`config.mk`:
```
export PLATFORM = ihp-sg13g2
export DESIGN_NAME = alu_req_arbiter
export DESIGN_NICKNAME = d
export VERILOG_FILES = /design/src/rtl/alu_req_arbiter.sv
export SDC_FILE = /design/constraint.sdc
export NUM_CORES = 1
export LEC_CHECK = 0
export BUFFER_PORTS_ARGS = -buffer_cell sg13g2_buf_4
export CORE_MARGIN = 25
export CORE_UTILIZATION = 48
export CTS_CLUSTER_DIAMETER = 200
export DETAILED_ROUTE_END_ITERATION = 16
export GPL_ROUTABILITY_DRIVEN = 0
export PLACE_DENSITY = 0.87
export SLEW_MARGIN = 25
export SYNTH_ARGS = -nofsm -noshare
export SYNTH_HDL_FRONTEND = slang
export SYNTH_SLANG_ARGS = --single-unit
```
`constraint.sdc`:
```
create_clock -name clk -period 1.7 [get_ports clk]
set_clock_uncertainty 0.15 [all_clocks]
set_input_delay 0.085 -clock clk [delete_from_list [all_inputs] [get_ports clk]]
set_output_delay 0.085 -clock clk [all_outputs]
set_load 0.03 [all_outputs]
```
`src/rtl/alu_req_arbiter.sv`:
```
// Round-robin arbiter sharing one combinational ALU between two valid/ready requesters.
// Optional feature macro: ALU_DIVZERO_CHECK_EN (flag divide-by-zero instead of passing alu_out).
module alu_req_arbiter #(
  parameter int DATA_W = 8,
  parameter int SEL_W  = 4,
  parameter int CNT_W  = 16
) (
  input  logic              clk,
  input  logic              rst,
  input  logic              req0_valid,
  output logic              req0_ready,
  input  logic [DATA_W-1:0] req0_a,
  input  logic [DATA_W-1:0] req0_b,
  input  logic [SEL_W-1:0]  req0_sel,
  input  logic              req1_valid,
  output logic              req1_ready,
  input  logic [DATA_W-1:0] req1_a,
  input  logic [DATA_W-1:0] req1_b,
  input  logic [SEL_W-1:0]  req1_sel,
  output logic [DATA_W-1:0] alu_a,
  output logic [DATA_W-1:0] alu_b,
  output logic [SEL_W-1:0]  alu_sel,
  input  logic [DATA_W-1:0] alu_out,
  input  logic              alu_carry,
  output logic              rsp_valid,
  input  logic              rsp_ready,
  output logic              rsp_id,
  output logic [DATA_W-1:0] rsp_data,
  output logic              rsp_carry,
  output logic              rsp_err,
  output logic              busy,
  output logic [CNT_W-1:0]  op_count
);

  typedef enum logic [1:0] {IDLE, EXEC, RESP} state_e;

  state_e              state_q, state_d;
  logic                last_grant_q;
  logic                id_q;
  logic [DATA_W-1:0]   alu_a_q, alu_b_q;
  logic [SEL_W-1:0]    alu_sel_q;
  logic                rsp_valid_q, rsp_id_q, rsp_carry_q;
  logic [DATA_W-1:0]   rsp_data_q;
  logic [CNT_W-1:0]    op_count_q;

  logic                any_valid, grant_id, accept, rsp_hs;
  logic [DATA_W-1:0]   pick_a, pick_b;
  logic [SEL_W-1:0]    pick_sel;

  // On a tie the requester that did not win last time is granted.
  always_comb begin
    any_valid = req0_valid | req1_valid;
    if (req0_valid && req1_valid) grant_id = ~last_grant_q;
    else                          grant_id = req1_valid;
    pick_a   = grant_id ? req1_a   : req0_a;
    pick_b   = grant_id ? req1_b   : req0_b;
    pick_sel = grant_id ? req1_sel : req0_sel;
    accept   = (state_q == IDLE) && any_valid;
    rsp_hs   = (state_q == RESP) && rsp_valid_q && rsp_ready;
  end

  always_ff @(posedge clk or posedge rst) begin
    if (rst) state_q <= IDLE;
    else     state_q <= state_d;
  end

  always_comb begin
    state_d = state_q;
    case (state_q)
      IDLE:    if (accept) state_d = EXEC;
      EXEC:    state_d = RESP;
      RESP:    if (rsp_hs) state_d = IDLE;
      default: state_d = IDLE;
    endcase
  end

  always_comb begin
    req0_ready = (state_q == IDLE) && any_valid && !grant_id;
    req1_ready = (state_q == IDLE) && any_valid &&  grant_id;
    busy       = (state_q != IDLE);
  end

`ifdef ALU_DIVZERO_CHECK_EN
  localparam logic [SEL_W-1:0] SEL_DIV = SEL_W'(3);
  logic div_err_q, rsp_err_q;

  // The ALU result is discarded for a flagged divide; all-ones marks the error.
  always_ff @(posedge clk or posedge rst) begin
    if (rst) begin
      div_err_q <= 1'b0;
      rsp_err_q <= 1'b0;
    end else begin
      if (accept) div_err_q <= (pick_sel == SEL_DIV) && (pick_b == '0);
      if (state_q == EXEC) rsp_err_q <= div_err_q;
    end
  end

  always_ff @(posedge clk or posedge rst) begin
    if (rst) begin
      rsp_data_q  <= '0;
      rsp_carry_q <= 1'b0;
    end else if (state_q == EXEC) begin
      rsp_data_q  <= div_err_q ? {DATA_W{1'b1}} : alu_out;
      rsp_carry_q <= div_err_q ? 1'b0 : alu_carry;
    end
  end

  assign rsp_err = rsp_err_q;
`else
  always_ff @(posedge clk or posedge rst) begin
    if (rst) begin
      rsp_data_q  <= '0;
      rsp_carry_q <= 1'b0;
    end else if (state_q == EXEC) begin
      rsp_data_q  <= alu_out;
      rsp_carry_q <= alu_carry;
    end
  end

  assign rsp_err = 1'b0;
`endif

  always_ff @(posedge clk or posedge rst) begin
    if (rst) begin
      last_grant_q <= 1'b1;
      id_q         <= 1'b0;
      alu_a_q      <= '0;
      alu_b_q      <= '0;
      alu_sel_q    <= '0;
      rsp_valid_q  <= 1'b0;
      rsp_id_q     <= 1'b0;
      op_count_q   <= '0;
    end else begin
      if (accept) begin
        alu_a_q      <= pick_a;
        alu_b_q      <= pick_b;
        alu_sel_q    <= pick_sel;
        id_q         <= grant_id;
        last_grant_q <= grant_id;
      end
      if (state_q == EXEC) begin
        rsp_valid_q <= 1'b1;
        rsp_id_q    <= id_q;
      end
      if (rsp_hs) begin
        rsp_valid_q <= 1'b0;
        op_count_q  <= op_count_q + 1'b1;
      end
    end
  end

  assign alu_a     = alu_a_q;
  assign alu_b     = alu_b_q;
  assign alu_sel   = alu_sel_q;
  assign rsp_valid = rsp_valid_q;
  assign rsp_id    = rsp_id_q;
  assign rsp_data  = rsp_data_q;
  assign rsp_carry = rsp_carry_q;
  assign op_count  = op_count_q;

endmodule

```
==> flow_metrics.tcl, run 1 <==
set metrics [dict create \
    postSynthRegisterBits 51 \
    tightestPinTransition_ps 236 \
    dpl_cell_area_sq_um 5460 \
    yosysTopAreaCellShare 0.634 \
    synthDominantAreaCellType "sg13g2_dfrbpq_1" \
    grt_setup_unrepaired "no" \
    die_area_sq_um 19800 \
    antenna-diode-count 0 \
    syn-mean-instance-area_sq_um 20.5 \
    cts_tree "built" \
    grt_first_pass_wirelength_microns 16900 \
    drv_fanout 0 \
    largest_net_degree_at_the_start_of_global_routing 9 \
    grt_antenna_before_repair 0 \
    yosys_warnings 1 \
    cp.arrival_ps 1550 \
    htree_num_levels 3 \
    dpl.cell_count 302 \
    clk-insertion-delay-late_ps 230 \
    worst_path_largest_cell_delay_ps 410 \
    seqCellArea_sq_um 2500 \
    grt_most_used_layer "Metal2" \
    timing_hold_violations_final 0 \
    setup_tns_ps 0 \
    netlist_top_cells_area "sg13g2_dfrbpq_1, sg13g2_a22oi_1, sg13g2_xnor2_1" \
    route.detailed.vias_per_inst 5.58 \
    chipHeight_microns 141 \
    n_fill_cell 258 \
    drt.antenna.violating_nets 0 \
    synth_seq_area_share 0.634 \
    vias_post_dr 2049 \
    finalSetupViolCount 0 \
    floorplan.rows 23 \
    post-route-util 0.829 \
    drive_gt1_frac 0.327 \
    worstSetupStartpointType "flip-flop" \
    floorplan.core_area_sq_um 7800 \
    route.detailed.wl_per_inst_microns 31.4 \
    finalNonFillerCells 367 \
    nNetsFinal 418 \
    drc_violations_left 0 \
    cts_num_sinks 51 \
    slew_violations 0 \
    postSynthNetCount 246 \
    critical_path_buf_inv_count 2 \
    vdd_ir_drop_max_mv 2.80 \
    port_buffers 103 \
    grtUsageTotal 0.0813 \
    cts_root_buffer "sg13g2_buf_4" \
    maxClockFrequency_mhz 626 \
    status "finished clean" \
    gr_util_metal3 0.106 \
    synthesis.instances 192 \
    numCtsBuffers 9 \
    dr.pass1.iters 4 \
    worst_path_dominant_cell_family "buffers and inverters" \
    final_area_sq_um 6470 \
    cts_setup_buffers 0 \
    power-per-cell-area_nw_per_um2 333 \
    pin_count 105 \
    synthMostInstantiatedCell "sg13g2_dfrbpq_1" \
    route.final.wire_length_microns 11500 \
    initial_utilization 0.505 \
    drv_cap 0 \
    area_growth_syn_to_layout_pct 64.0 \
    synth.lib_cells_used.distinct 24 \
    multiInputGateArea_sq_um 1190 \
    post_synth_most_frequent_cells "sg13g2_dfrbpq_1, sg13g2_inv_1, sg13g2_o21ai_1" \
    taps 0 \
    detailedRoute.firstIterationViolations 153 \
    criticalPathCategory "flip-flop to flip-flop" \
    overflow 0 \
    synthFlopType "sg13g2_dfrbpq_1" \
    grt_util_metal2 0.229 \
    crit_slowest_cell "sg13g2_dlygate4sd3_1" \
    clock_pin_slew_on_the_worst_setup_and_hold_paths_ps 50 \
    cts_buffer_depth 2 \
    timing.slew.headroom 0.906 \
    timing.final.crit_share 0.939 \
    dp_hpwl_microns 7930 \
    static-leakage-power_nw 155 \
    worstPathCellList "nor2_2, and3_1, buf_1, a22oi_1, dlygate4sd3_1, o21ai_1" \
    crit_fanout 8 \
    hold_path.class "input pin to asynchronous set/reset pin" \
    final.min_clock_period_ps 1600 \
    post_synthesis_cell_area_sq_um 3940 \
    grt_pass1_vias 2178 \
    die_w_microns 141 \
    cp.required_ps 1660 \
    endpoint_kind "flip-flop" \
    metal4_usage 0.00565 \
]
sequential cells by signal, summed over array words and instances, names as in the netlist:
name	flops
op_count	16
state_q	2
alu_sel	4
rsp_carry	1
rsp_id	1
last_grant_q	1
rsp_data	8
rsp_valid	1
id_q	1
alu_b	8
alu_a	8
final cells by class:
cell class	instances	share of cell area
tie cells	1	0.00112
clock buffers	9	0.0202
flip-flops and latches	51	0.386
clock inverters	5	0.00421
multi-input cells	103	0.184
inverters	25	0.0210
repair buffers	173	0.384
power breakdown:
part | internal, W | switching (W)
Clock | 0.000204 | 0.000266
Combinational | 0.000101 | 0.0000407
Sequential | 0.00154 | 0
placed cells by master (no fill, tap or decap), types with 2 or more instances in the layout:
master | synthesis | final
sg13g2_buf_2 | 4 | 4
sg13g2_a21oi_1 | 2 | 2
sg13g2_and3_1 | 5 | 4
sg13g2_dfrbpq_1 | 51 | 51
sg13g2_a22oi_1 | 20 | 20
sg13g2_nand2b_1 | 4 | 4
sg13g2_a21o_1 | 2 | 2
sg13g2_nand3_1 | 5 | 5
sg13g2_nand4_1 | 6 | 6
sg13g2_xnor2_1 | 14 | 14
sg13g2_inv_1 | 25 | 30
sg13g2_buf_1 | 6 | 14
sg13g2_xor2_1 | 2 | 2
sg13g2_buf_4 | 1 | 113
sg13g2_mux2_1 | 10 | 10
sg13g2_nand2_1 | 6 | 6
sg13g2_dlygate4sd3_1 | 0 | 51
sg13g2_o21ai_1 | 21 | 21
per-layer routing:
| metal | vias to the layer above | wire length [microns] |
|---|---|---|
| Metal5 | - | 0 |
| Metal4 | 0 | 382 |
| Metal3 | 57 | 4390 |
| Metal2 | 953 | 6770 |
| Metal1 | 1039 | - |
timing repair:
| action | CTS | global route |
|---|---|---|
| setup endpoints to repair | 0 | 13 |
| hold buffers | 51 | 0 |
| endpoints found under the hold margin | 31 | 0 |
| resized for setup | 0 | 6 |
worst paths after layout:
path	startpoint	endpoint	slack, ps	cells after the start
worst max-delay path	state_q[0]$_DFFE_PP0P_	alu_a[1]$_DFFE_PP0P_	100	6
worst min-delay path	rst	rsp_carry$_DFFE_PP0P_	20	2
worst max register to register	state_q[0]$_DFFE_PP0P_	alu_a[1]$_DFFE_PP0P_	100	6
worst min register to register	op_count[15]$_DFFE_PP0P_	op_count[15]$_DFFE_PP0P_	150	1
max in group asynchronous	rst	alu_a[4]$_DFFE_PP0P_	920	4
min in group clk	req0_valid	id_q$_DFFE_PP0P_	30	3
stage by stage:
stage | hold slack [ps] | worst slack, ps | power (W)
floorplan | 63.0 | 365 | 0.00158
global placement | 125 | 405 | 0.00165
detailed placement | 131 | 348 | 0.00165
CTS | 22.7 | 13.2 | 0.00215
global route | 23.5 | 14.3 | 0.00221
finish | 21.7 | 103 | 0.00215
kinds of logic (layout without fill, tap and decap cells):
logic type / after synthesis / after routing / synth area share
other: 1 / 1 / 0.00184
buffers and inverters: 37 / 212 / 0.0644
DFF: 51 / 51 / 0.634
AOI/OAI and AO/OA: 45 / 45 / 0.114
and+or+nand+nor: 32 / 32 / 0.0805
muxes: 10 / 10 / 0.0460
xor gates and xnor gates: 16 / 16 / 0.0589
No activity file was read; power rests on OpenSTA's default activity.
==> inputs of run 2 (changes only) <==
Settings changed: CORE_UTILIZATION 48 to 43, PLACE_DENSITY 0.87 to 0.8, SKIP_CTS_REPAIR_TIMING set to 1.
==> run 2 against run 1 <==
Effect of this change:
- count of clock-buffer cells in the layout did not move
- flip-flop and latch count did not move
- sequential share of layout area rose by 0.12 points
- combinational power rose by 11%
- design area fell by 0.31%
- first-iteration DRC count fell by 31%
- utilization fell by 8.1 points
- total power rose by 0.22%
- clock power fell by 2%
- highest routed layer unchanged
==> flow_metrics.tcl, run 2 (synthesized netlist as in run 1, its figures left out) <==
set metrics [dict create \
    finalSetupViolCount 0 \
    floorplan.rows 24 \
    slew_violations 0 \
    criticalPathCategory "flip-flop to flip-flop" \
    pin_count 105 \
    final.min_clock_period_ps 1640 \
    static-leakage-power_nw 201 \
    drt.antenna.violating_nets 0 \
    grt_most_used_layer "Metal2" \
    r2r.worst_path.cells 6 \
    worstPathCellList "nor2_1, and3_1, buf_1, a22oi_1, dlygate4sd3_1, o21ai_1" \
    vdd_ir_drop_max_mv 2.03 \
    port_buffers 103 \
    post-route-util 0.748 \
    timing_hold_violations_final 0 \
    whs_path_depth 3 \
    drc_violations_left 0 \
    worst_path_largest_cell_delay_ps 400 \
    r2r-end "alu_a[6]$_DFFE_PP0P_" \
    htree_num_levels 3 \
    largest_reg_flops 16 \
    multiInputGateArea_sq_um 1180 \
    grt_util_metal2 0.136 \
    nNetsFinal 418 \
    tightestPinTransition_ps 313 \
    die_w_microns 146 \
    layout.cells.most_common "sg13g2_buf_4" \
    worstSetupStartpointType "flip-flop" \
    drv_cap 0 \
    grt_pass1_vias 1899 \
    route.final.wire_length_microns 10800 \
    cp.arrival_ps 1590 \
    holdCritStartpoint "req1_valid" \
    clock_pin_slew_on_the_worst_setup_and_hold_paths_ps 50 \
    n_fill_cell 347 \
    timing.slew.headroom 0.875 \
    layout.cells.most_common_list "sg13g2_buf_4, sg13g2_dfrbpq_1, sg13g2_dlygate4sd3_1, sg13g2_inv_1, sg13g2_o21ai_1" \
    metal4_usage 0.00299 \
    final_hold_slack_ps 29.2 \
    cts_root_buffer "sg13g2_buf_4" \
    reg_to_reg_startpoint "state_q[1]$_DFFE_PP0P_" \
    gr_util_metal3 0.104 \
    final_area_sq_um 6450 \
    final_critical_path_setup_slack_ps 60.9 \
    cts_tree "built" \
    seqCellArea_sq_um 2500 \
    power-per-cell-area_nw_per_um2 334 \
    floorplan.core_area_sq_um 8620 \
    route.detailed.vias_per_inst 5.42 \
    grtUsageTotal 0.0598 \
    route.detailed.wl_per_inst_microns 29.3 \
    largest_net_degree_at_the_start_of_global_routing 9 \
    numCtsBuffers 9 \
    overflow 0 \
    grt_antenna_before_repair 0 \
    taps 0 \
    chipHeight_microns 146 \
    ff2ff_setup_slack_ps 60 \
    area_growth_syn_to_layout_pct 63.5 \
    timing.final.crit_share 0.964 \
    worstHoldEndpoint "id_q$_DFFE_PP0P_" \
    vias_post_dr 1990 \
    cts_num_sinks 51 \
    die_area_sq_um 21200 \
    dp_hpwl_microns 7790 \
    cts_buffer_depth 2 \
    grt_first_pass_wirelength_microns 14000 \
    cp.required_ps 1650 \
    antenna-diode-count 0 \
    hold_path.class "input pin to flip-flop" \
    detailedRoute.firstIterationViolations 106 \
    status "finished clean" \
    endpoint_kind "flip-flop" \
    drv_fanout 0 \
    drive_gt1_frac 0.311 \
    crit_slowest_cell "sg13g2_dlygate4sd3_1" \
    clk-insertion-delay-late_ps 230 \
    dpl_cell_area_sq_um 5470 \
    crit_fanout 7 \
    dr.pass1.iters 4 \
    detailedPlace.worstSlack_ps 355 \
    initial_utilization 0.457 \
    maxClockFrequency_mhz 610 \
]
[run 2: final cells by class]
cell class	count	area share
tie	1	0.00113
inverter	25	0.0211
timing repair buffer	173	0.382
clock buffer	9	0.0203
multi-input combinational	103	0.184
clock inverter	5	0.00422
sequential	51	0.388
[run 2: worst max-delay path by stage]
stage	start	to	slack [ps]	cells past startpoint
6_report	state_q[1]$_DFFE_PP0P_	alu_a[6]$_DFFE_PP0P_	60	6
5_1_grt	state_q[1]$_DFFE_PP0P_	alu_a[6]$_DFFE_PP0P_	-20	6
4_1_cts	state_q[1]$_DFFE_PP0P_	req1_ready	240	4
3_5_place_dp	op_count[1]$_DFFE_PP0P_	op_count[11]$_DFFE_PP0P_	360	5
3_3_place_gp	op_count[1]$_DFFE_PP0P_	op_count[11]$_DFFE_PP0P_	390	5
2_1_floorplan	rst	alu_a[0]$_DFFE_PP0P_	360	1
[run 2: worst max-delay path, delay by kind of cell, from the launching register on]
kind | cells | cell delay (ps)
flops | 1 | 210
compound gates | 2 | 130
buf+inv | 2 | 590
simple gates | 2 | 430
[run 2: layer usage]
layer   vias up  wire length [microns]
Metal5        -                      0
Metal4        0                    236
Metal3       36                   4770
Metal2      911                   5760
Metal1     1043                      -
[run 2: power by group]
group	switching, W	internal (W)
clock	0.000255	0.000204
sequential	0	0.00154
combinational	0.0000422	0.000115
[run 2: stage by stage]
stage          cells  total power [W]  TNS [ps]
6_report         367          0.00216         0
5_1_grt          367          0.00222     -24.0
4_1_cts          317          0.00210         0
3_5_place_dp     303          0.00165         0
3_3_place_gp     303          0.00165         0
2_1_floorplan    192          0.00158         0
==> inputs of run 3 (changes only) <==
Settings changed: CTS_CLUSTER_SIZE set to 6.
Clock period 1.7 ns to 1.85 ns, I/O delays scaled along.
==> run 3 against run 2 <==
Effect of this change:
- design area decreased by 0.23%
- first-iteration DRC count rose by 64%
- worst hold slack worse by 13 ps
- flip-flop and latch count is the same
- sequential share of layout area increased by 0.087 points
- non-clock buffer count down 1
- combinational power is 22% lower
- total power decreased by 9.4%
==> flow_metrics.tcl, run 3 (synthesized netlist as in run 1, its figures left out) <==
set metrics [dict create \
    status "finished clean" \
    grtUsageTotal 0.0609 \
    drive_gt1_frac 0.309 \
    cts_tree "built" \
    maxClockFrequency_mhz 589 \
    reg_to_reg_startpoint "state_q[1]$_DFFE_PP0P_" \
    hold_path.class "input pin to asynchronous set/reset pin" \
    vias_post_dr 1951 \
    cts_num_sinks 51 \
    route.detailed.wl_per_inst_microns 29.0 \
    cp.arrival_ps 1640 \
    r2r.worst_path.cells 6 \
    crit_end "alu_sel[3]$_DFFE_PP0P_" \
    route.detailed.vias_per_inst 5.33 \
    static-leakage-power_nw 203 \
    setup_tns_ps 0 \
    criticalPathCategory "flip-flop to flip-flop" \
    numCtsBuffers 9 \
    grt_first_pass_wirelength_microns 13800 \
    grt_setup_unrepaired "no" \
    floorplan.rows 24 \
    cts_buffer_depth 2 \
    clk-insertion-delay-late_ps 230 \
    timing.final.crit_share 0.918 \
    timing.slew.headroom 0.907 \
    drv_fanout 0 \
    cp.required_ps 1790 \
    route.final.wire_length_microns 10600 \
    die_area_sq_um 21200 \
    ff2ff_setup_slack_ps 150 \
    chipHeight_microns 146 \
    antenna-diode-count 0 \
    power-per-cell-area_nw_per_um2 304 \
    initial_utilization 0.457 \
    crit_fanout 8 \
    finalSetupViolCount 0 \
    overflow 0 \
    n_fill_cell 350 \
    area_growth_syn_to_layout_pct 63.1 \
    taps 0 \
    die_w_microns 146 \
    nNetsFinal 417 \
    r2r-end "alu_sel[3]$_DFFE_PP0P_" \
    largest_reg_flops 16 \
    worstSetupStartpointType "flip-flop" \
    vdd_ir_drop_max_mv 2.84 \
    pin_count 105 \
    layout.cells.most_common_list "sg13g2_buf_4, sg13g2_dfrbpq_1, sg13g2_dlygate4sd3_1, sg13g2_inv_1, sg13g2_o21ai_1" \
    slew_violations 0 \
    grt_antenna_before_repair 0 \
    drt.antenna.violating_nets 0 \
    final.min_clock_period_ps 1700 \
    floorplan.core_area_sq_um 8620 \
    dr.pass1.iters 4 \
    post-route-util 0.746 \
    drv_cap 0 \
    drc_violations_left 0 \
    endpoint_kind "flip-flop" \
    clock_pin_slew_on_the_worst_setup_and_hold_paths_ps 50 \
    timing_hold_violations_final 0 \
    tightestPinTransition_ps 232 \
    layout.cells.most_common "sg13g2_buf_4" \
    detailedRoute.firstIterationViolations 174 \
    startpoint "state_q[1]$_DFFE_PP0P_" \
    largest_net_degree_at_the_start_of_global_routing 9 \
    cts_root_buffer "sg13g2_buf_4" \
    dp_hpwl_microns 7790 \
    port_buffers 103 \
    htree_num_levels 3 \
    grt_pass1_vias 1900 \
]
==> run 3: cell type report <==
type | count | area (sq um) | share of cell area
timing repair buffer | 172 | 2450 | 0.381
sequential | 51 | 2500 | 0.388
clock buffer | 9 | 131 | 0.0203
clock inverter | 5 | 27.2 | 0.00423
inverter | 25 | 136 | 0.0212
multi-input combinational | 103 | 1180 | 0.184
tie | 1 | 7.26 | 0.00113
==> run 3: power breakdown <==
group / switching (W) / internal [W] / total, W
Clock: 0.000228 / 0.000187 / 0.000415
Sequential: 0 / 0.00142 / 0.00142
Combinational: 0.0000346 / 0.0000886 / 0.000123
Total: 0.000262 / 0.00169 / 0.00195
==> run 3: through the flow <==
stage | instances | total power (W) | hold WS (ps) | setup slack (ps) | cell area (sq um)
after floorplan | 192 | 0.00145 | 70.5 | 507 | 3940
after global placement | 302 | 0.00151 | 127 | 553 | 5460
after detailed placement | 302 | 0.00151 | 126 | 472 | 5460
after CTS | 316 | 0.00193 | -106 | 414 | 5620
after global routing | 366 | 0.00202 | 11.4 | 2.79 | 6430
final | 366 | 0.00195 | 16.0 | 151 | 6430
==> run 3: metal layers <==
metal | vias up | routed length, microns | part of all wire | global-route usage
Metal1 | 1039 | - | - | -
Metal2 | 877 | 5690 | 0.54 | 0.141
Metal3 | 35 | 4700 | 0.44 | 0.106
Metal4 | 0 | 218 | 0.021 | 0
Metal5 | - | 0 | 0 | 0
==> run 3: worst min-delay path by stage <==
stage | start | to | slack, ps
after detailed placement | op_count[15]$_DFFE_PP0P_ | op_count[15]$_DFFE_PP0P_ | 130
final | rst | op_count[5]$_DFFE_PP0P_ | 20
after global placement | op_count[15]$_DFFE_PP0P_ | op_count[15]$_DFFE_PP0P_ | 130
after global routing | req1_valid | id_q$_DFFE_PP0P_ | 10
after floorplan | req1_a[7] | alu_a[7]$_DFFE_PP0P_ | 70
after CTS | req1_a[6] | alu_a[6]$_DFFE_PP0P_ | -110
==> run 3: critical path, stage by stage (launching register included) <==
cell	delay (ps)
sg13g2_dfrbpq_1	210
sg13g2_nor2_1	160
sg13g2_and3_1	270
sg13g2_buf_1	220
sg13g2_a22oi_1	110
sg13g2_dlygate4sd3_1	400
sg13g2_o21ai_1	50
